This design was run with modified .lib files in place of the original ASAP7 PDK's. Gate delays, capacitances and power were changed (see the excerpt below), so these are not the results of the original ASAP7. The PDK's .lef, .gds and wire RC files are unchanged.

<file path="src/rtl/runner_sprite_ctrl.sv">
// runner_sprite_ctrl: per-frame player controller for the runner game.
// Holds the player's vertical position, signed velocity, jump budget and run
// animation counter. Everything advances once per frame tick, derived from the
// asynchronous frame strobe. A zero-latency pixel path tells the colour mapper
// whether the current pixel is an opaque player pixel and which asynchronous
// sprite ROM row to fetch.
module runner_sprite_ctrl #(
  parameter int          X_LEFT      = 100,
  parameter int          Y_RESET     = 250,
  parameter int          Y_MIN       = 10,
  parameter int          WIDTH       = 56,
  parameter int          HEIGHT      = 80,
  parameter int          DUCK_HEIGHT = 48,
  parameter int          JUMP_V0     = 12,
  parameter int          GRAVITY     = 1,
  parameter int          V_MAX       = 12,
  parameter int          RUN_PAGES   = 9,
  parameter int          FRAME_DIV   = 2,
  parameter int          MAX_JUMPS   = 2,
  parameter logic [7:0]  KEY_JUMP    = 8'h2C,
  parameter logic [7:0]  KEY_DUCK    = 8'h51
) (
  input  logic             Clk,
  input  logic             Reset_n,
  input  logic             frame_clk,
  input  logic             playing,
  input  logic             hit,
  input  logic [7:0]       keycode,
  input  logic [9:0]       DrawX,
  input  logic [9:0]       DrawY,
  input  logic [9:0]       GroundY,
  input  logic [WIDTH-1:0] sprite_row,
  output logic [10:0]      sprite_addr,
  output logic             is_player,
  output logic [9:0]       PlayerTop,
  output logic [9:0]       PlayerBottom,
  output logic [2:0]       state_o
);

  // Player states, numbered as the game FSM and colour mapper expect them.
  localparam logic [2:0] S_IDLE = 3'd0;
  localparam logic [2:0] S_RUN  = 3'd1;
  localparam logic [2:0] S_AIR  = 3'd2;
  localparam logic [2:0] S_DUCK = 3'd3;
  localparam logic [2:0] S_DEAD = 3'd4;

  // All position/velocity math is 11-bit signed so that y - vel and
  // DrawY - y can go negative without wrapping.
  typedef logic signed [10:0] s11_t;

  localparam s11_t C_X_LEFT  = s11_t'(X_LEFT);
  localparam s11_t C_Y_RESET = s11_t'(Y_RESET);
  localparam s11_t C_Y_MIN   = s11_t'(Y_MIN);
  localparam s11_t C_WIDTH   = s11_t'(WIDTH);
  localparam s11_t C_HEIGHT  = s11_t'(HEIGHT);
  localparam s11_t C_DUCK_H  = s11_t'(DUCK_HEIGHT);
  localparam s11_t C_JUMP_V0 = s11_t'(JUMP_V0);
  localparam s11_t C_GRAVITY = s11_t'(GRAVITY);
  localparam s11_t C_V_MAX   = s11_t'(V_MAX);

  localparam logic [7:0] SUB_LAST   = 8'(FRAME_DIV - 1);
  localparam logic [7:0] PAGE_LAST  = 8'(RUN_PAGES - 1);
  localparam logic [7:0] PAGE_AIR   = 8'(RUN_PAGES);
  localparam logic [7:0] PAGE_DUCK  = 8'(RUN_PAGES + 1);
  localparam logic [7:0] PAGE_DEAD  = 8'(RUN_PAGES + 2);
  localparam logic [3:0] JUMPS_MAX  = 4'(MAX_JUMPS);
  localparam int         COL_W      = $clog2(WIDTH);

  // Frame strobe synchroniser and registered tick.
  logic fc_d1, fc_d2, tick;

  // Registered player state.
  logic [2:0] state;
  s11_t       y_pos;
  s11_t       vel;
  logic [3:0] jumps;
  logic [7:0] run_page;
  logic [7:0] sub_cnt;
  logic       key_prev;

  // Next-state values, applied on tick.
  logic [2:0] state_n;
  s11_t       y_n;
  s11_t       vel_n;
  logic [3:0] jumps_n;
  logic [7:0] page_n;
  logic [7:0] sub_n;

  // Per-tick helper terms.
  s11_t ground, y_stand, y_duck, y_step, grav, vel_sum, vel_fall;
  logic jump_edge, duck_held;

  // Pixel-path terms.
  s11_t       cur_h, x_off, y_off;
  logic [7:0] cur_page;
  logic       in_box;
  logic [WIDTH-1:0] row_shift;

  // Bring the frame strobe into the Clk domain and form a one-cycle tick on its rising edge.
  always_ff @(posedge Clk or negedge Reset_n) begin
    if (!Reset_n) begin
      fc_d1 <= 1'b0;
      fc_d2 <= 1'b0;
      tick  <= 1'b0;
    end else begin
      // NOTE: registers are written with <= so each one updates from the values held before this edge.
      fc_d1 <= frame_clk;
      fc_d2 <= fc_d1;
      tick  <= fc_d1 & ~fc_d2;
    end
  end

  // Key and physics helper terms shared by the next-state logic.
  always_comb begin
    ground    = s11_t'({1'b0, GroundY});
    y_stand   = ground - C_HEIGHT;
    y_duck    = ground - C_DUCK_H;
    jump_edge = (keycode == KEY_JUMP) && !key_prev;
    duck_held = (keycode == KEY_DUCK);
    y_step    = y_pos + vel;
    grav      = duck_held ? (C_GRAVITY + C_GRAVITY) : C_GRAVITY;
    vel_sum   = vel + grav;
    vel_fall  = (vel_sum > C_V_MAX) ? C_V_MAX : vel_sum;
  end

  // Next-state rules: !playing beats hit, hit beats the per-state rules.
  always_comb begin
    // NOTE: every output of this block gets its hold value first, so no branch can leave one unassigned and infer a latch.
    state_n = state;
    y_n     = y_pos;
    vel_n   = vel;
    jumps_n = jumps;
    page_n  = run_page;
    sub_n   = sub_cnt;
    if (!playing) begin
      state_n = S_IDLE;
      y_n     = y_stand;
      vel_n   = '0;
      jumps_n = '0;
      page_n  = '0;
      sub_n   = '0;
    end else if (hit) begin
      state_n = S_DEAD;
    end else begin
      case (state)
        S_IDLE: begin
          state_n = S_RUN;
          y_n     = y_stand;
        end
        S_RUN: begin
          if (sub_cnt == SUB_LAST) begin
            sub_n  = '0;
            page_n = (run_page == PAGE_LAST) ? 8'd0 : run_page + 8'd1;
          end else begin
            sub_n  = sub_cnt + 8'd1;
          end
          y_n = y_stand;
          if (jump_edge) begin
            state_n = S_AIR;
            vel_n   = -C_JUMP_V0;
            jumps_n = 4'd1;
          end else if (duck_held) begin
            state_n = S_DUCK;
            y_n     = y_duck;
          end
        end
        S_AIR: begin
          if (jump_edge && (jumps < JUMPS_MAX)) begin
            vel_n   = -C_JUMP_V0;
            jumps_n = jumps + 4'd1;
          end else if (y_step + C_HEIGHT >= ground) begin
            // Land flush on the floor; the landing Y follows the height of the state we land in.
            vel_n   = '0;
            jumps_n = '0;
            if (duck_held) begin
              state_n = S_DUCK;
              y_n     = y_duck;
            end else begin
              state_n = S_RUN;
              y_n     = y_stand;
            end
          end else if (y_step < C_Y_MIN) begin
            y_n   = C_Y_MIN;
            vel_n = '0;
          end else begin
            y_n   = y_step;
            vel_n = vel_fall;
          end
        end
        S_DUCK: begin
          if (jump_edge) begin
            state_n = S_AIR;
            vel_n   = -C_JUMP_V0;
            jumps_n = 4'd1;
            y_n     = y_stand;
          end else if (!duck_held) begin
            state_n = S_RUN;
            y_n     = y_stand;
          end else begin
            y_n     = y_duck;
          end
        end
        default: begin
          // DEAD (and any unused code) freezes until the game stops.
        end
      endcase
    end
  end

  // Player state register; advances only on the frame tick.
  always_ff @(posedge Clk or negedge Reset_n) begin
    if (!Reset_n) begin
      state    <= S_IDLE;
      y_pos    <= C_Y_RESET;
      vel      <= '0;
      jumps    <= '0;
      run_page <= '0;
      sub_cnt  <= '0;
      key_prev <= 1'b0;
    end else if (tick) begin
      state    <= state_n;
      y_pos    <= y_n;
      vel      <= vel_n;
      jumps    <= jumps_n;
      run_page <= page_n;
      sub_cnt  <= sub_n;
      key_prev <= (keycode == KEY_JUMP);
    end
  end

  // Current height and sprite page selected by state.
  always_comb begin
    cur_h = (state == S_DUCK) ? C_DUCK_H : C_HEIGHT;
    case (state)
      S_RUN:   cur_page = run_page;
      S_AIR:   cur_page = PAGE_AIR;
      S_DUCK:  cur_page = PAGE_DUCK;
      S_DEAD:  cur_page = PAGE_DEAD;
      default: cur_page = 8'd0;
    endcase
  end

  // Zero-latency pixel path: box test, ROM address and column pick from the asynchronous ROM row.
  always_comb begin
    x_off       = s11_t'({1'b0, DrawX}) - C_X_LEFT;
    y_off       = s11_t'({1'b0, DrawY}) - y_pos;
    in_box      = (x_off >= 0) && (x_off < C_WIDTH) && (y_off >= 0) && (y_off < cur_h);
    // Shifting left by the column brings column x (counted from the MSB) to the MSB.
    row_shift   = sprite_row << x_off[COL_W-1:0];
    is_player   = in_box && row_shift[WIDTH-1];
    sprite_addr = 11'(int'(cur_page) * HEIGHT) + y_off;
  end

  assign PlayerTop    = y_pos[9:0];
  assign PlayerBottom = 10'(y_pos + cur_h);
  assign state_o      = state;

endmodule

</file>
<file path="config.mk">
export PLATFORM = asap7
export DESIGN_NAME = runner_sprite_ctrl
export DESIGN_NICKNAME = d
export VERILOG_FILES = /design/src/rtl/runner_sprite_ctrl.sv
export SDC_FILE = /design/constraint.sdc
export NUM_CORES = 1
export LEC_CHECK = 0
export ABC_CLOCK_PERIOD_IN_PS = 240
export BC_NLDM_LIB_FILES = /design/modified/asap7sc7p5t_AO_RVT_FF_nldm_211120.lib /design/modified/asap7sc7p5t_INVBUF_RVT_FF_nldm_220122.lib /design/modified/asap7sc7p5t_OA_RVT_FF_nldm_211120.lib /design/modified/asap7sc7p5t_SIMPLE_RVT_FF_nldm_211120.lib /design/modified/asap7sc7p5t_SEQ_RVT_FF_nldm_220123.lib
export BUFFER_PORTS_ARGS = -buffer_cell BUFx2_ASAP7_75t_R
export CAP_MARGIN = 5
export CORE_ASPECT_RATIO = 0.8
export CORE_UTILIZATION = 52
export CORNER = BC
export DETAILED_ROUTE_END_ITERATION = 10
export PLACE_DENSITY = 0.8
export SYNTH_ARGS = -nofsm -noshare
export SYNTH_HDL_FRONTEND = slang
export SYNTH_SLANG_ARGS = --single-unit
</file>
<file path="constraint.sdc">
# times in ps, capacitances in fF
create_clock -name Clk -period 240 [get_ports Clk]
set_input_delay 12 -clock Clk [delete_from_list [all_inputs] [get_ports Clk]]
set_output_delay 12 -clock Clk [all_outputs]
set_load 2 [all_outputs]
</file>
<file path="asap7_excerpts/config.mk">
# Some lines of asap7/config.mk
# A value set with ?= is a default, which the design's own settings replace.
export DONT_USE_CELLS          = *x1p*_ASAP7* *xp*_ASAP7*
export DONT_USE_CELLS          += SDF* ICG*
export IO_PLACER_H             ?= M4
export IO_PLACER_V             ?= M5
export PLACE_DENSITY ?= 0.60
export MIN_ROUTING_LAYER       ?= M2
export MIN_CLK_ROUTING_LAYER   ?= M4
export MAX_ROUTING_LAYER       ?= M7
</file>
<file path="asap7_excerpts/tech.lef">
# Some lines of asap7/lef/asap7_tech_1x_201209.lef
LAYER M2
  TYPE ROUTING ;
  DIRECTION HORIZONTAL ;
  WIDTH 0.018 ;
  PITCH 0.045 0.036 ;
END M2
LAYER M3
  TYPE ROUTING ;
  DIRECTION VERTICAL ;
  PITCH 0.036 ;
  WIDTH 0.018 ;
END M3
LAYER M4
  TYPE ROUTING ;
  DIRECTION HORIZONTAL ;
  PITCH 0.048 ;
  WIDTH 0.024 ;
END M4
LAYER M5
  TYPE ROUTING ;
  DIRECTION VERTICAL ;
  PITCH 0.048 ;
  WIDTH 0.024 ;
END M5
LAYER M6
  TYPE ROUTING ;
  DIRECTION HORIZONTAL ;
  PITCH 0.064 ;
  WIDTH 0.032 ;
END M6
LAYER M7
  TYPE ROUTING ;
  DIRECTION VERTICAL ;
  PITCH 0.064 ;
  WIDTH 0.032 ;
  TYPE ROUTING ;
  DIRECTION VERTICAL ;
END M7
# Some lines of asap7/lef/asap7sc7p5t_28_R_1x_220121a.lef
SITE asap7sc7p5t
  CLASS CORE ;
  SIZE 0.054 BY 0.270 ;
END asap7sc7p5t
</file>
<file path="asap7_excerpts/setRC.tcl">
# Some lines of asap7/setRC.tcl
# kohm/um and fF/um, for estimates until the routed wires are extracted.
set_layer_rc -layer M2 -resistance 4.62311E-02 -capacitance 1.84542E-01
set_layer_rc -layer M3 -resistance 3.63251E-02 -capacitance 1.53955E-01
set_layer_rc -layer M4 -resistance 2.03083E-02 -capacitance 1.89434E-01
set_layer_rc -layer M5 -resistance 1.93005E-02 -capacitance 1.71593E-01
set_layer_rc -layer M6 -resistance 1.18619E-02 -capacitance 1.76146E-01
set_layer_rc -layer M7 -resistance 1.25311E-02 -capacitance 1.47030E-01
set_wire_rc -signal -resistance 3.23151E-02 -capacitance 1.73323E-01
set_wire_rc -clock -resistance 5.13971E-02 -capacitance 1.44549E-01
</file>
<file path="asap7_excerpts/modified/cells.lib">
/* modified .lib (not the original values) */
/* An excerpt, not the whole library; the values are the modified ones that the flow read. It holds,
   for a selection of cell families, the type with the most instances after synthesis (run 1). Some
   cells of the worst setup path after layout (run 1) are included. Delay tables are given for some
   arcs of that path, cut to the rows and columns near its slews and loads. Where several tables fit
   an arc's edges, the slowest sets its delay; tables that set no delay on this path are left out.
   Further tables are examples, with their first few index points only. Units and nominal
   conditions, the same in each file, are given once. Other cells, attributes and tables are
   omitted. */
/* /design/modified/asap7sc7p5t_AO_RVT_FF_nldm_211120.lib (modified) */
library (asap7sc7p5t_AO_RVT_FF_nldm_211120) {
  delay_model : table_lookup;
  capacitive_load_unit (1,ff);
  leakage_power_unit : "1pW";
  time_unit : "1ps";
  voltage_unit : "1V";
  nom_voltage : 0.77;
  lu_table_template (delay_template_7x7_x1) {
    variable_1 : input_net_transition;
    variable_2 : total_output_net_capacitance;
  }
  power_lut_template (power_template_7x7_x1) {
    variable_1 : input_transition_time;
    variable_2 : total_output_net_capacitance;
  }
  cell (AO21x1_ASAP7_75t_R) {
    area : 0.08748;
    leakage_power () {
      value : 67.2524;
    }
    pin (Y) {
      direction : output;
      function : "(A1 * A2) + (B)";
      timing () {
        related_pin : "A1";
        timing_sense : positive_unate;
        timing_type : combinational;
        cell_rise (delay_template_7x7_x1) {
          index_1 ("5, 10, 20");
          index_2 ("0.72, 1.44");
          values ( \
            "10.9519, 12.9723", \
            "11.7317, 13.7554", \
            "13.0228, 15.0835" \
          );
        }
      }
      internal_power () {
        related_pin : "B";
        when : "(!A1 * !A2)";
        rise_power (power_template_7x7_x1) {
          index_1 ("5, 10");
          index_2 ("0.72, 1.44");
          values ( \
            "0.189336, 0.198243", \
            "0.180245, 0.187574" \
          );
        }
      }
    }
    pin (A1) {
      direction : input;
      capacitance : 0.74401;
      rise_capacitance : 0.74401;
      fall_capacitance : 0.733916;
    }
    pin (A2) {
      direction : input;
      capacitance : 0.761008;
      rise_capacitance : 0.761008;
      fall_capacitance : 0.760801;
    }
    pin (B) {
      direction : input;
      capacitance : 0.761356;
      rise_capacitance : 0.752182;
      fall_capacitance : 0.761356;
    }
  }
}
/* /design/modified/asap7sc7p5t_INVBUF_RVT_FF_nldm_220122.lib (modified) */
library (asap7sc7p5t_INVBUF_RVT_FF_nldm_211120) {
  lu_table_template (delay_template_7x7_x1) {
    variable_1 : input_net_transition;
    variable_2 : total_output_net_capacitance;
  }
  cell (BUFx2_ASAP7_75t_R) {
    area : 0.0729;
    leakage_power () {
      value : 42.6195;
    }
    pin (Y) {
      direction : output;
      function : "A";
    }
    pin (A) {
      direction : input;
      capacitance : 0.623205;
      rise_capacitance : 0.623205;
      fall_capacitance : 0.622842;
    }
  }
  cell (BUFx6f_ASAP7_75t_R) {
    area : 0.1458;
    pin (Y) {
      direction : output;
      function : "A";
      timing () {
        related_pin : "A";
        timing_sense : positive_unate;
        timing_type : combinational;
        cell_fall (delay_template_7x7_x1) {
          index_1 ("5, 10");
          index_2 ("2.88, 5.76");
          values ( \
            "6.99726, 7.9758", \
            "8.01906, 8.99046" \
          );
        }
      }
    }
    pin (A) {
      direction : input;
      capacitance : 1.43981;
      rise_capacitance : 1.43981;
      fall_capacitance : 1.43599;
    }
  }
  cell (INVx1_ASAP7_75t_R) {
    area : 0.04374;
    leakage_power () {
      value : 15.6558;
    }
    pin (Y) {
      direction : output;
      function : "!A";
      timing () {
        related_pin : "A";
        timing_sense : negative_unate;
        timing_type : combinational;
        cell_rise (delay_template_7x7_x1) {
          index_1 ("10, 20");
          index_2 ("0.72, 1.44, 2.88");
          values ( \
            "3.37267, 4.47393, 6.41998", \
            "4.43003, 5.89285, 8.19789" \
          );
        }
      }
    }
    pin (A) {
      direction : input;
      capacitance : 0.717902;
      rise_capacitance : 0.717862;
      fall_capacitance : 0.717902;
    }
  }
}
/* /design/modified/asap7sc7p5t_OA_RVT_FF_nldm_211120.lib (modified) */
library (asap7sc7p5t_OA_RVT_FF_nldm_211120) {
  lu_table_template (delay_template_7x7_x1) {
    variable_1 : input_net_transition;
    variable_2 : total_output_net_capacitance;
  }
  cell (OA211x2_ASAP7_75t_R) {
    area : 0.11664;
    leakage_power () {
      value : 46.1454;
    }
    pin (Y) {
      direction : output;
      function : "(A1 * B * C) + (A2 * B * C)";
      timing () {
        related_pin : "A1";
        timing_sense : positive_unate;
        timing_type : combinational;
        cell_rise (delay_template_7x7_x1) {
          index_1 ("5, 10");
          index_2 ("1.44, 2.88, 5.76");
          values ( \
            "13.3577, 15.348, 18.6352", \
            "14.3373, 16.2616, 19.5646" \
          );
        }
      }
    }
    pin (A1) {
      direction : input;
      capacitance : 0.546578;
      rise_capacitance : 0.542005;
      fall_capacitance : 0.546578;
    }
    pin (A2) {
      direction : input;
      capacitance : 0.576123;
      rise_capacitance : 0.575768;
      fall_capacitance : 0.576123;
    }
    pin (B) {
      direction : input;
      capacitance : 0.441387;
      rise_capacitance : 0.441387;
      fall_capacitance : 0.434594;
    }
    pin (C) {
      direction : input;
      capacitance : 0.451734;
      rise_capacitance : 0.451734;
      fall_capacitance : 0.443533;
    }
  }
}
/* /design/modified/asap7sc7p5t_SIMPLE_RVT_FF_nldm_211120.lib (modified) */
library (asap7sc7p5t_SIMPLE_RVT_FF_nldm_250407) {
  lu_table_template (delay_template_7x7) {
    variable_1 : input_net_transition;
    variable_2 : total_output_net_capacitance;
  }
  power_lut_template (power_template_7x7) {
    variable_1 : input_transition_time;
    variable_2 : total_output_net_capacitance;
  }
  cell (AND2x2_ASAP7_75t_R) {
    area : 0.08748;
    cell_leakage_power : 61.231;
    leakage_power () {
      value : 61.231;
    }
    pin (Y) {
      direction : output;
      function : "(A * B)";
      timing () {
        related_pin : "A";
        timing_sense : positive_unate;
        timing_type : combinational;
        cell_rise (delay_template_7x7) {
          index_1 ("5, 10, 20");
          index_2 ("1.44, 2.88, 5.76");
          values ( \
            "12.3142, 14.4228, 18.0601", \
            "13.1362, 15.2427, 18.8752", \
            "14.6031, 16.7208, 20.364" \
          );
        }
      }
    }
    pin (A) {
      direction : input;
      capacitance : 0.656011;
      rise_capacitance : 0.656011;
      fall_capacitance : 0.642914;
    }
    pin (B) {
      direction : input;
      capacitance : 0.669333;
      rise_capacitance : 0.668321;
      fall_capacitance : 0.669333;
    }
  }
  cell (FAx1_ASAP7_75t_R) {
    area : 0.20412;
    cell_leakage_power : 81.4408;
    leakage_power () {
      value : 81.4408;
    }
    pin (CON) {
      direction : output;
      function : "(!A * !B) + (!A * !CI) + (!B * !CI)";
      timing () {
        related_pin : "A";
        timing_sense : negative_unate;
        timing_type : combinational;
        when : "(!B * CI)";
        cell_fall (delay_template_7x7) {
          index_1 ("20, 40");
          index_2 ("0.72, 1.44");
          values ( \
            "10.2694, 12.5311", \
            "12.2222, 14.791" \
          );
        }
      }
    }
    pin (SN) {
      direction : output;
      function : "(A * B * !CI) + (A * !B * CI) + (!A * B * CI) + (!A * !B * !CI)";
    }
    pin (A) {
      direction : input;
      capacitance : 1.79809;
      rise_capacitance : 1.79809;
      fall_capacitance : 1.79643;
    }
    pin (B) {
      direction : input;
      capacitance : 1.97294;
      rise_capacitance : 1.97006;
      fall_capacitance : 1.97294;
    }
    pin (CI) {
      direction : input;
      capacitance : 1.45314;
      rise_capacitance : 1.45116;
      fall_capacitance : 1.45314;
    }
  }
  cell (NAND2x1_ASAP7_75t_R) {
    area : 0.08748;
    cell_leakage_power : 29.9393;
    leakage_power () {
      value : 29.9393;
    }
    pin (Y) {
      direction : output;
      function : "(!A) + (!B)";
      timing () {
        related_pin : "A";
        timing_sense : negative_unate;
        timing_type : combinational;
        cell_rise (delay_template_7x7) {
          index_1 ("5, 10, 20");
          index_2 ("0.72, 1.44");
          values ( \
            "3.95502, 4.97617", \
            "4.79093, 5.81818", \
            "6.27009, 7.49236" \
          );
        }
      }
    }
    pin (A) {
      direction : input;
      capacitance : 1.2732;
      rise_capacitance : 1.2732;
      fall_capacitance : 1.23347;
    }
    pin (B) {
      direction : input;
      capacitance : 1.27505;
      rise_capacitance : 1.27315;
      fall_capacitance : 1.27505;
    }
  }
  cell (NOR2x1_ASAP7_75t_R) {
    area : 0.08748;
    cell_leakage_power : 26.1476;
    leakage_power () {
      value : 26.1476;
    }
    pin (Y) {
      direction : output;
      function : "(!A * !B)";
      timing () {
        related_pin : "A";
        timing_sense : negative_unate;
        timing_type : combinational;
        cell_fall (delay_template_7x7) {
          index_1 ("5, 10, 20");
          index_2 ("1.44, 2.88");
          values ( \
            "5.07553, 7.07275", \
            "5.96043, 7.96955", \
            "7.57062, 9.79266" \
          );
        }
      }
    }
    pin (A) {
      direction : input;
      capacitance : 1.00228;
      rise_capacitance : 0.96853;
      fall_capacitance : 1.00228;
    }
    pin (B) {
      direction : input;
      capacitance : 1.01585;
      rise_capacitance : 1.01585;
      fall_capacitance : 1.01405;
    }
  }
  cell (OR3x1_ASAP7_75t_R) {
    area : 0.08748;
    cell_leakage_power : 56.7892;
    leakage_power () {
      value : 56.7892;
    }
    pin (Y) {
      direction : output;
      function : "(A) + (B) + (C)";
      timing () {
        related_pin : "A";
        timing_sense : positive_unate;
        timing_type : combinational;
        cell_rise (delay_template_7x7) {
          index_1 ("5, 10");
          index_2 ("0.72, 1.44, 2.88");
          values ( \
            "6.19103, 7.48098, 9.8988", \
            "7.06316, 8.35475, 10.7772" \
          );
        }
      }
    }
    pin (A) {
      direction : input;
      capacitance : 0.679843;
      rise_capacitance : 0.679843;
      fall_capacitance : 0.678566;
    }
    pin (B) {
      direction : input;
      capacitance : 0.637714;
      rise_capacitance : 0.625518;
      fall_capacitance : 0.637714;
    }
    pin (C) {
      direction : input;
      capacitance : 0.672119;
      rise_capacitance : 0.65849;
      fall_capacitance : 0.672119;
    }
  }
  cell (TIEHIx1_ASAP7_75t_R) {
    area : 0.04374;
    cell_leakage_power : 0.44972;
    leakage_power () {
      value : 0.44972;
    }
    pin (H) {
      direction : output;
      function : "1";
    }
  }
  cell (XNOR2x2_ASAP7_75t_R) {
    area : 0.16038;
    cell_leakage_power : 84.9008;
    leakage_power () {
      value : 84.9008;
    }
    pin (Y) {
      direction : output;
      function : "(A * B) + (!A * !B)";
      internal_power () {
        related_pin : "B";
        rise_power (power_template_7x7) {
          index_1 ("5, 10, 20");
          index_2 ("1.44, 2.88, 5.76");
          values ( \
            "1.44782, 1.47067, 1.49006", \
            "1.43399, 1.45547, 1.47605", \
            "1.42561, 1.44752, 1.46829" \
          );
        }
      }
    }
    pin (A) {
      direction : input;
      capacitance : 0.984838;
      rise_capacitance : 0.979005;
      fall_capacitance : 0.984838;
    }
    pin (B) {
      direction : input;
      capacitance : 0.923049;
      rise_capacitance : 0.923049;
      fall_capacitance : 0.835577;
    }
  }
  cell (XOR2x2_ASAP7_75t_R) {
    area : 0.16038;
    pin (Y) {
      direction : output;
      function : "(A * !B) + (!A * B)";
      timing () {
        related_pin : "B";
        timing_sense : non_unate;
        timing_type : combinational;
        cell_rise (delay_template_7x7) {
          index_1 ("20, 40");
          index_2 ("1.44, 2.88, 5.76");
          values ( \
            "14.1761, 15.4878, 17.7235", \
            "16.3906, 17.6964, 19.9292" \
          );
        }
      }
    }
    pin (A) {
      direction : input;
      capacitance : 0.906202;
      rise_capacitance : 0.836034;
      fall_capacitance : 0.906202;
    }
    pin (B) {
      direction : input;
      capacitance : 0.984383;
      rise_capacitance : 0.984383;
      fall_capacitance : 0.978432;
    }
  }
}
/* /design/modified/asap7sc7p5t_SEQ_RVT_FF_nldm_220123.lib (modified) */
library (asap7sc7p5t_SEQ_RVT_FF_nldm_220123) {
  lu_table_template (delay_template_7x7) {
    variable_1 : input_net_transition;
    variable_2 : total_output_net_capacitance;
  }
  power_lut_template (passive_power_template_7x1) {
    variable_1 : input_transition_time;
  }
  cell (DFFASRHQNx1_ASAP7_75t_R) {
    area : 0.37908;
    leakage_power () {
      value : 102.962;
    }
    pin (QN) {
      direction : output;
      function : "IQN";
      timing () {
        related_pin : "CLK";
        timing_sense : non_unate;
        timing_type : rising_edge;
        cell_rise (delay_template_7x7) {
          index_1 ("10, 20");
          index_2 ("0.72, 1.44, 2.88");
          values ( \
            "26.1521, 28.5607, 32.5267", \
            "27.9934, 30.4023, 34.3679" \
          );
        }
      }
    }
    pin (CLK) {
      direction : input;
      capacitance : 0.49812;
      rise_capacitance : 0.49812;
      fall_capacitance : 0.497928;
      internal_power () {
        when : "(!D * !RESETN * !SETN * !QN)";
        rise_power (passive_power_template_7x1) {
          index_1 ("5, 10, 20");
          values ( \
            "0.30774, 0.303287, 0.298974" \
          );
        }
      }
    }
    pin (D) {
      direction : input;
      capacitance : 0.617195;
      rise_capacitance : 0.617195;
      fall_capacitance : 0.614306;
    }
    pin (RESETN) {
      direction : input;
      capacitance : 0.79488;
      rise_capacitance : 0.79488;
      fall_capacitance : 0.7923;
    }
    pin (SETN) {
      direction : input;
      capacitance : 1.15282;
      rise_capacitance : 1.15049;
      fall_capacitance : 1.15282;
    }
    ff (IQN,IQNN) {
      clear : "!SETN";
      clocked_on : "CLK";
      next_state : "!D";
      preset : "!RESETN";
    }
  }
}
</file>
Results with the modified .lib:
* Word-level counts from Yosys, hierarchy flattened
Cells that the tools add are included.
Operators by class: $add $sub $neg 12, shift-type cells 1, equality and inequality tests 21, magnitude comparators 8, $mul 1, muxes and demuxes 44, bitwise logic cells 2, reduce and logical (&&, ||, !) cells 15
Operators by type and width (number):
- $mux 11 | 14
- $mux 8 | 9
- $shl 56x6->56 | 1
- $pmux 11 s3 | 1
- $pmux 8 s4 | 1
- $mux 3 | 8
- $add 11x11->11 | 2
- $ge 11x1->1 const B | 2
- $pmux 11 s2 | 1
- $sub 10x7->11 const B | 2
- $mux 4 | 5
- $add 8x1->8 const B | 2
- $ne 4x4->1 const B | 3
- $pmux 3 s4 | 1
- $reduce_and 4->1 | 3
- $add 11x3->11 | 1
- $add 11x8->11 const B | 1
- $ge 11x11->1 | 1
- $gt 11x5->1 const B | 1
- $lt 11x5->1 const B | 1
- $lt 11x7->1 const B | 1
- $lt 11x8->1 | 1
- $sub 10x6->11 const B | 1
- $sub 11x11->11 | 1
- 30 further kinds | 40
Storage, ports and cells: logic and storage cells 114, bits in registers 49, input port bits 99, output and inout port bits 35

* Depth between registers and ports, before layout
Gate-level depths: netlist (run 1).
word-level depth 11, depth in mapped cells 22, mapped depth without buffers 22

* Least setup slack after synthesis (run 1)
No wires, ideal clock.
kind register to register, from register y_pos[4], to register jumps[0], stages on the path, launching flop included 14, arrival 277.5 ps, path buffers 2, path slack -41.2 ps, clock period less this slack 281.2 ps, cell sequence DFFASRHQNx1 -> AND2x2 -> OR5x1 -> AO21x1 -> AO21x1 -> NAND2x1 -> XNOR2x2 -> AO222x2 -> AO222x2 -> BUFx6f -> AO32x1 -> BUFx6f -> AO21x1 -> AO32x1
On the way: longest elaborated chain between the ends 5
RTL lines:
- from (decl) | line 74 | s11_t y_pos;
- from (signal assigned) | line 222 | y_pos <= y_n;
- $add 11x11->11 | line 120 | y_step = y_pos + vel;
- $add 11x8->11 | line 171 | end else if (y_step + C_HEIGHT >= ground) begin
- $ge 11x11->1 | line 171
- $ne 4x4->1 (no source line)
- $reduce_and 5->1 (no source line)
- to (signal assigned) | line 224 | jumps <= jumps_n;
- to (decl) | line 76 | logic [3:0] jumps;
Every way passes these cells. A chain may end at the register's enable or synchronous reset.

* Final worst setup path (run 1)
from register y_pos[0], to output port sprite_addr[10]
On the way: longest elaborated chain between the ends 2
RTL lines:
- $sub 11x11->11 | line 246 | y_off = s11_t'({1'b0, DrawY}) - y_pos;
- $add 11x11->11 | line 251 | sprite_addr = 11'(int'(cur_page) * HEIGHT) + y_off;
- to (decl) | line 33 | output logic [10:0] sprite_addr,
Every way passes these cells.

* Use of the excerpt's cells after synthesis (run 1)
Instances and area:
- INVx1 | number 96, total area 4.199 um2
- BUFx2 | number 57, total area 4.155 um2
- AO21x1 | number 55, total area 4.811 um2
- DFFASRHQNx1 | number 47, total area 17.817 um2
- XNOR2x2 | number 45, total area 7.217 um2
- NAND2x1 | number 45, total area 3.937 um2
- OA211x2 | number 40, total area 4.666 um2
- AND2x2 | number 39, total area 3.412 um2
- NOR2x1 | number 36, total area 3.149 um2
- OR3x1 | number 36, total area 3.149 um2
- FAx1 | number 15, total area 3.062 um2
- XOR2x2 | number 10, total area 1.604 um2
- BUFx6f | number 3, total area 0.437 um2
- TIEHIx1 | number 1, total area 0.044 um2
- other types (27) | number 236, total area 27.206 um2
- total | number 761, total area 88.865 um2

* Worst setup path after layout (run 1), arc by arc
With extracted wires. A load is pins plus wire; the timer also models wire resistance, so a delay can differ from the table's value at that load.
Launch: kind register to output, clock arrival at the launching flip-flop 27.5 ps
Arcs:
- DFFASRHQNx1 | timing arc CLK -> QN, transitions rise -> rise, input wire delay 0.0 ps, input slew 14.5 ps, load capacitance 1.91 fF, cell delay 30.6 ps, output arrival 58.1 ps
- NOR2x1 | timing arc A -> Y, transitions rise -> fall, input wire delay 0.2 ps, input slew 14.7 ps, load capacitance 1.53 fF, cell delay 6.8 ps, output arrival 65.2 ps
- FAx1 | timing arc CI -> CON, transitions fall -> rise, input wire delay 0.1 ps, input slew 7.8 ps, load capacitance 0.81 fF, cell delay 10.6 ps, output arrival 75.8 ps
- INVx1 | timing arc A -> Y, transitions rise -> fall, input wire delay 0.1 ps, input slew 18.3 ps, load capacitance 1.57 fF, cell delay 5.1 ps, output arrival 81.0 ps
- FAx1 | timing arc CI -> CON, transitions fall -> rise, input wire delay 0.2 ps, input slew 6.4 ps, load capacitance 0.75 fF, cell delay 10.1 ps, output arrival 91.3 ps
- INVx1 | timing arc A -> Y, transitions rise -> fall, input wire delay 0.0 ps, input slew 17.8 ps, load capacitance 1.97 fF, cell delay 5.6 ps, output arrival 96.9 ps
- FAx1 | timing arc CI -> CON, transitions fall -> rise, input wire delay 0.3 ps, input slew 7.5 ps, load capacitance 0.80 fF, cell delay 10.5 ps, output arrival 107.7 ps
- INVx1 | timing arc A -> Y, transitions rise -> fall, input wire delay 0.0 ps, input slew 18.2 ps, load capacitance 3.01 fF, cell delay 6.8 ps, output arrival 114.5 ps
- FAx1 | timing arc CI -> CON, transitions fall -> rise, input wire delay 0.9 ps, input slew 10.4 ps, load capacitance 2.01 fF, cell delay 15.8 ps, output arrival 131.2 ps
- FAx1 | timing arc A -> CON, transitions rise -> fall, input wire delay 0.1 ps, input slew 27.0 ps, load capacitance 0.79 fF, cell delay 11.2 ps, output arrival 142.5 ps
- INVx1 | timing arc A -> Y, transitions fall -> rise, input wire delay 0.0 ps, input slew 14.9 ps, load capacitance 2.16 fF, cell delay 6.1 ps, output arrival 148.7 ps
- FAx1 | timing arc CI -> CON, transitions rise -> fall, input wire delay 0.2 ps, input slew 8.6 ps, load capacitance 1.73 fF, cell delay 11.7 ps, output arrival 160.6 ps
- (+2 left out)
- INVx2 | timing arc A -> Y, transitions rise -> fall, input wire delay 0.2 ps, input slew 5.1 ps, load capacitance 2.00 fF, cell delay 2.6 ps, output arrival 182.8 ps
- FAx1 | timing arc B -> CON, transitions fall -> rise, input wire delay 0.1 ps, input slew 3.4 ps, load capacitance 0.89 fF, cell delay 11.1 ps, output arrival 194.0 ps
- INVx1 | timing arc A -> Y, transitions rise -> fall, input wire delay 0.1 ps, input slew 20.2 ps, load capacitance 1.51 fF, cell delay 5.3 ps, output arrival 199.4 ps
- FAx1 | timing arc CI -> CON, transitions fall -> rise, input wire delay 0.1 ps, input slew 6.5 ps, load capacitance 0.77 fF, cell delay 10.2 ps, output arrival 209.7 ps
- INVx1 | timing arc A -> Y, transitions rise -> fall, input wire delay 0.0 ps, input slew 18.0 ps, load capacitance 1.51 fF, cell delay 5.0 ps, output arrival 214.7 ps
- FAx1 | timing arc CI -> CON, transitions fall -> rise, input wire delay 0.1 ps, input slew 6.2 ps, load capacitance 0.77 fF, cell delay 10.1 ps, output arrival 224.9 ps
- INVx1 | timing arc A -> Y, transitions rise -> fall, input wire delay 0.0 ps, input slew 18.0 ps, load capacitance 1.48 fF, cell delay 5.0 ps, output arrival 229.9 ps
- FAx1 | timing arc CI -> CON, transitions fall -> rise, input wire delay 0.1 ps, input slew 6.1 ps, load capacitance 1.09 fF, cell delay 11.3 ps, output arrival 241.3 ps
- XOR2x2 | timing arc B -> Y, transitions rise -> rise, input wire delay 0.1 ps, input slew 22.0 ps, load capacitance 0.98 fF, cell delay 14.0 ps, output arrival 255.4 ps
- XNOR2x2 | timing arc B -> Y, transitions rise -> rise, input wire delay 0.0 ps, input slew 3.8 ps, load capacitance 1.08 fF, cell delay 9.7 ps, output arrival 265.1 ps
- XNOR2x2 | timing arc B -> Y, transitions rise -> fall, input wire delay 0.1 ps, input slew 3.9 ps, load capacitance 1.46 fF, cell delay 12.1 ps, output arrival 277.3 ps
- BUFx6f | timing arc A -> Y, transitions fall -> fall, input wire delay 0.1 ps, input slew 4.3 ps, load capacitance 2.23 fF, cell delay 6.6 ps, output arrival 283.9 ps
At the end point: arrival 284.2 ps, data required time 228.0 ps, path slack -56.2 ps

Results with the modified .lib:
==> impl_metrics.ini, run 1 <==
[status]
outcome = complete, but fails checks
violations = setup timing

[final_layout]
drive_gt1_share_pct = 48.1
nets = 1108
fin_util_pct = 64.8
antenna_cells = 0
instances_no_fill = 1081
syn_to_final_growth_pct = 23.5

[routing]
dr_wl_m4_um = 293
m3WireLength_um = 940
drc = 0
avgViaCountPerCell = 7.25
wire_per_inst_um = 1.94
m2Wirelength_um = 780
drt_first_pass_iters = 4
vias = 7837
drt_iter0_markers = 207
antenna_left = 0
wirelength_um = 2090

[yosys]
synth_area_leaders = DFFASRHQNx1, XNOR2x2, AO21x1
synth_common_cells = INVx1, BUFx2, AO21x1, DFFASRHQNx1
synth.yosys.seq_area_share_pct = 20.0
yosys.area.top_type = DFFASRHQNx1
async_reset_ff_share_pct = 100
yosysWarnings = 1
syn_inst = 761
postSynthAreaPerCell_um2 = 0.117
ys_types = 41
yosysMostFrequentCell = INVx1
synth-seq-cells = 47
synth_flop_cell = DFFASRHQNx1
synth.cell_area_um2 = 88.9
yosys.area.top_type_share_pct = 20.0

[placed_design]
port-buffer-count = 133
hpwl_um = 1680
place_congestion = 0.582
dp_cells = 1063

[power_and_ir_drop]
powerDensity_nw_per_um2 = 31100
ir_drop_mv = 12.0
p_leak_nw = 38.9

[floorplan]
core_um2 = 169
fp.dieH_um = 13.7
start_util_pct = 52.5
ios = 134
die_w_um = 16.6
die_area_um2 = 227
rows = 43

[critical_path]
crit_slowest_cell = DFFASRHQNx1
reg2reg_from = y_pos[0]
cp-startpoint = y_pos[0]
r2r_end = y_pos[5]
path_max_fanout = 2
path_cells = NOR2x1 -> FAx1 -> INVx1 -> FAx1 -> INVx1 -> FAx1 -> INVx1 -> FAx1 -> FAx1 -> INVx1 -> FAx1 -> BUFx3 -> INVx2 -> FAx1 -> INVx1 -> FAx1 -> INVx1 -> FAx1 -> INVx1 -> FAx1 -> XOR2x2 -> XNOR2x2 -> XNOR2x2 -> BUFx6f
reg2reg_depth = 17
critPathLaunchType = flip-flop
cpMostUsedCell = FAx1
worst-setup-path-type = flip-flop to output port
worstSetupEndpoint = sprite_addr[10]
max_stage_delay_ps = 31
cp.arrival_ps = 284
reg2reg_slack_ps = -31
cp-end-kind = output port
worstPathRequired_ps = 228

[global_route]
grt_max_degree = 48
grt_pass1_vias = 7083
grt_use_total_pct = 11.0
grt_pass1_wl_um = 3330
overflow = 0

[timing]
setup_violations = 31
fin_crit_ps = 296
slew_viol_final = 0
rsz0062_at_grt = true
hold_slack_ps = 1.57
fin_skew_ps = 2.92
fmax_mhz = 3380
worst_slew_pin_slew_ps = 114
relSlewSlack_pct = 64.5
final.period_utilization_pct = 123
timing.final.ws_setup_ps = -56.2
hold_viol = 0

[min_path]
hold_path.class = input pin to flip-flop

[cts]
root_buffer = BUFx4
clock-sinks = 47
clk_transition_reported_paths_ps = 15
htreeDepth = 2
clockBufferDepth = 2
clk_latency_ps = 28
cts_tree = built
cts_buffers = 5

[job]
cap_violations = 0
layer usage:
layer	global-route usage, %	part of all wire (%)
M5	3.16	3.8
M4	3.10	14
M3	20.5	45
M6	0	0
M7	0	0
M2	27.1	37
cells by family (layout without fill, tap and decap cells):
family,count (synthesis),in the layout,synth area share [%]
simple gates,268,268,27.4
compound gates,206,206,27.5
fa+ha+maj,24,24,4.77
buf+inv,160,348,10.3
flops,47,47,20.0
xor+xnor,55,55,9.93
other cells,1,47,0.0492
per-stage QoR:
stage | setup TNS, ps | power, mW | setup WS (ps) | cell area [um^2]
after floorplan | -642 | 2.26 | -35.6 | 90.9
after global placement | -527 | 3.09 | -28.6 | 107
after detailed placement | -609 | 3.11 | -31.6 | 107
after CTS | -756 | 3.39 | -58.1 | 109
after global routing | -1021 | 3.52 | -69.3 | 110
final | -772 | 3.42 | -56.2 | 110
flip-flops by register name, indices dropped and copies added (netlist names):
signal,cells
jumps,2
state_o,3
run_page,8
sub_cnt,8
fc_d2,1
tick,1
vel,11
y_pos,11
key_prev,1
fc_d1,1
where the power goes:
part	total (mW)	switching [mW]	internal [mW]
clock network	0.200	0.123	0.0776
registers	0.336	0.0648	0.271
logic	2.88	1.19	1.69
area by class of cell:
cell class | instances | area (um^2)
multi-input cells | 553 | 62.3
clock inverters | 3 | 0.569
well taps | 86 | 2.51
inverters | 96 | 4.21
repair buffers | 244 | 19.7
tie cells | 47 | 2.06
flip-flops and latches | 47 | 17.8
fillers | 913 | 59.5
clock buffers | 5 | 0.510
critical path, delay by kind of cell, from the launching register on:
family,cells,cell delay [ps]
adders and majority gates,10,122
buffers and inverters,10,58
xor gates and xnor gates,3,36
DFF,1,31
and+or+nand+nor,1,7
worst min path at each step:
stage | slack (ps) | startpoint | cells after the start | end
2_1_floorplan | -6 | Reset_n | 0 | y_pos[1]
3_3_place_gp | 12 | frame_clk | 1 | fc_d1
3_5_place_dp | 12 | frame_clk | 1 | fc_d1
4_1_cts | 0.9 | frame_clk | 4 | fc_d1
5_1_grt | 0.4 | frame_clk | 4 | fc_d1
6_report | 2 | frame_clk | 4 | fc_d1
repair_timing:
action                                  4_1_cts  5_1_grt
pin swaps                                    24       10
setup buffers                                 4        2
endpoints found under the hold margin         3        0
endpoints found under the setup margin       31       32
hold buffers                                  5        0
gates resized for setup                      12        3
cells in the final DEF, fill, tap and decap left out, types with 8 or more instances in the layout:
master	count
AND2x2	38
AND3x1	39
AND4x1	14
AO21x1	51
AO221x1	8
AOI21x1	11
BUFx2	132
BUFx3	107
DFFASRHQNx1	47
FAx1	15
INVx1	95
MAJx2	9
NAND2x1	45
NOR2x1	36
OA211x2	40
OA21x2	26
OAI21x1	21
OR2x2	33
OR3x1	36
OR4x1	11
TIEHIx1	47
XNOR2x2	45
XOR2x2	10
No activity file was read; power rests on OpenSTA's default activity.
==> run 2: changes to the inputs <==
--- a/config.mk
+++ b/config.mk
@@ -5,7 +5,7 @@
 export SDC_FILE = /design/constraint.sdc
 export NUM_CORES = 1
 export LEC_CHECK = 0
-export ABC_CLOCK_PERIOD_IN_PS = 240
+export ABC_AREA = 1
 export BC_NLDM_LIB_FILES = /design/modified/asap7sc7p5t_AO_RVT_FF_nldm_211120.lib /design/modified/asap7sc7p5t_INVBUF_RVT_FF_nldm_220122.lib /design/modified/asap7sc7p5t_OA_RVT_FF_nldm_211120.lib /design/modified/asap7sc7p5t_SIMPLE_RVT_FF_nldm_211120.lib /design/modified/asap7sc7p5t_SEQ_RVT_FF_nldm_220123.lib
 export BUFFER_PORTS_ARGS = -buffer_cell BUFx2_ASAP7_75t_R
 export CAP_MARGIN = 5
Results with the modified .lib:
==> run 2 against run 1 <==
The run ends with hold timing, setup timing unresolved. Sequential share of layout area increased by 1.2 points. Setup slack got worse by 4.0 ps. Hold slack got worse by 1.6 ps. Area after synthesis decreased by 1.4%. Sequential power increased by 1%. Routed wire length decreased by 10%.
==> impl_metrics.ini, run 2 <==
[yosys]
synth_flop_cell = DFFASRHQNx1
synth_area_leaders = DFFASRHQNx1, NAND2x1, NOR2x1
syn_inst = 769
async_reset_ff_share_pct = 100
yosysMostFrequentCell = INVx1
synth_common_cells = INVx1, NAND2x1, NOR2x1, XOR2x2, AO21x1
yosys.area.top_type_share_pct = 20.3
yosysWarnings = 1
synth.yosys.seq_area_share_pct = 20.3
postSynthAreaPerCell_um2 = 0.114
yosys.area.top_type = DFFASRHQNx1
synth.cell_area_um2 = 87.6
synth-seq-cells = 47
ys_types = 41

[final_layout]
instances_no_fill = 1036
final_common_cell = BUFx2
fin_area_um2 = 102
fillCellCount = 896
drive_gt1_share_pct = 35.7
most-common-layout-cells = BUFx2, INVx1, NAND2x1, NOR2x1, XOR2x2
nets = 1065
antenna_cells = 0
syn_to_final_growth_pct = 16.9
top_regs = vel (11), y_pos (11)
fin_util_pct = 62.4

[floorplan]
rows = 42
core_um2 = 164
die_w_um = 16.5
fp.dieH_um = 13.6
die_area_um2 = 225
start_util_pct = 53.4
ios = 134

[global_route]
use_m3_pct = 17.1
grt_pass1_wl_um = 2970
grt_use_m4_pct = 3.23
grt_use_total_pct = 10.2
grt.busiest_layer = M2
grt_pass1_vias = 6396
overflow = 0
grt_max_degree = 48
grt_use_m2_pct = 27.7

[cts]
cts_buffers = 5
clock-sinks = 47
clockBufferDepth = 2
htreeDepth = 2
cts_tree = built
clk_transition_reported_paths_ps = 13
root_buffer = BUFx4
clk_latency_ps = 27

[timing]
slew_viol_final = 0
rsz0062_at_grt = true
fmax_mhz = 3330
hold_viol = 1
hold_slack_ps = -0.0526
setup_violations = 5
fin_crit_ps = 300
worst_slew_pin_slew_ps = 115
final.period_utilization_pct = 125
fin_skew_ps = 2.40
relSlewSlack_pct = 64.0
timing.final.ws_setup_ps = -60.2

[power_and_ir_drop]
p_sw_mw = 1.19
p_leak_nw = 32.5
ir_drop_mv = 9.26
switching_share_pct = 46.6
clockPowerShare_pct = 8.5
comb_power_share_pct = 78.2
p_int_mw = 1.36
powerDensity_nw_per_um2 = 24900
seqPwrFrac_pct = 13.3

[critical_path]
critPathLaunchType = flip-flop
worstPathRequired_ps = 228
crit_slowest_cell = DFFASRHQNx1
max_stage_delay_ps = 30
path_cells = NOR2x1 -> FAx1 -> INVx1 -> FAx1 -> INVx1 -> FAx1 -> INVx1 -> FAx1 -> FAx1 -> INVx1 -> FAx1 -> INVx1 -> FAx1 -> INVx1 -> FAx1 -> INVx1 -> FAx1 -> INVx1 -> FAx1 -> XNOR2x2 -> XOR2x2 -> XOR2x2 -> BUFx6f
critical-path-top-delay-family = adder cells
cpMostUsedCell = FAx1
crit_buf_inv = 9
cp-end-kind = output port
worst-setup-path-type = flip-flop to output port
path_max_fanout = 2
cp.arrival_ps = 288

[status]
violations = hold timing, setup timing
outcome = complete, but fails checks

[placed_design]
port-buffer-count = 133
dpl_cell_area_um2 = 100
dp_cells = 1014
pre_cts_ws_ps = -31.4
hpwl_um = 1540
place_congestion = 0.592

[min_path]
hold_path.class = input pin to asynchronous set/reset pin

[routing]
antenna_left = 0
drc = 0
drt_first_pass_iters = 4
wire_per_inst_um = 1.81
vias = 7034
drt_iter0_markers = 170
avgViaCountPerCell = 6.79
wirelength_um = 1880

[job]
cap_violations = 0
[run 2: final cells by class]
class                      instances  area (um^2)  area share, %
multi-input combinational        560         61.2           59.7
tie                               47         2.06           2.01
sequential                        47         17.8           17.4
tap                               84         2.45           2.39
inverter                         125         5.57           5.44
clock inverter                     2        0.175          0.171
clock buffer                       6        0.744          0.726
timing repair buffer             165         12.5           12.2
[run 2: path summary, 6_finish.rpt]
kind / endpoint / from / slack (ps) / cells after the start
setup / recovery: sprite_addr[10] / y_pos[0] / -60 / 23
max in group asynchronous: y_pos[6] / Reset_n / 197 / 1
hold / removal: y_pos[0] / Reset_n / -0.05 / 1
min in group Clk: fc_d1 / frame_clk / 3 / 4
hold reg to reg: fc_d2 / fc_d1 / 21 / 1
setup reg to reg: jumps[1] / y_pos[0] / 13 / 23
[run 2: logic make-up (layout without fill, tap and decap cells)]
logic type / Yosys count / count (layout) / share of synthesized area, %
AO/OA/AOI/OAI: 172 / 172 / 21.6
XOR/XNOR: 64 / 64 / 11.7
adder cells (fa/ha/maj): 18 / 18 / 3.94
buffers and inverters: 161 / 298 / 9.80
flip-flops: 47 / 47 / 20.3
other: 1 / 47 / 0.0499
AND/OR/NAND/NOR: 306 / 306 / 32.6
[run 2: routing by layer]
layer  part of all wire, %  wire length, um
M2                      40              742
M3                      41              768
M4                      16              304
M5                     3.2               61
M6                       0                0
M7                       0                0
[run 2: timing repair]
action,CTS,global route
gates resized for setup,7,1
setup buffers,2,1
endpoints found under the hold margin,6,0
setup endpoints to repair,5,6
pin swaps,6,3
cloned,0,0
hold buffers,13,0
[run 2: per-stage QoR]
stage                     total power, mW  TNS (ps)
after floorplan                      2.02     -39.5
after global placement               2.28     -30.5
after detailed placement             2.29     -40.5
after CTS                            2.55      -143
after global routing                 2.64      -219
final                                2.55      -147
[run 2: power groups by stage]
stage | clock [mW] | combinational, mW | sequential [mW]
finish | 0.216 | 1.99 | 0.340
global route | 0.227 | 2.07 | 0.344
CTS | 0.218 | 1.99 | 0.340
detailed placement | 0 | 1.95 | 0.344
global placement | 0 | 1.94 | 0.344
floorplan | 0 | 1.68 | 0.341
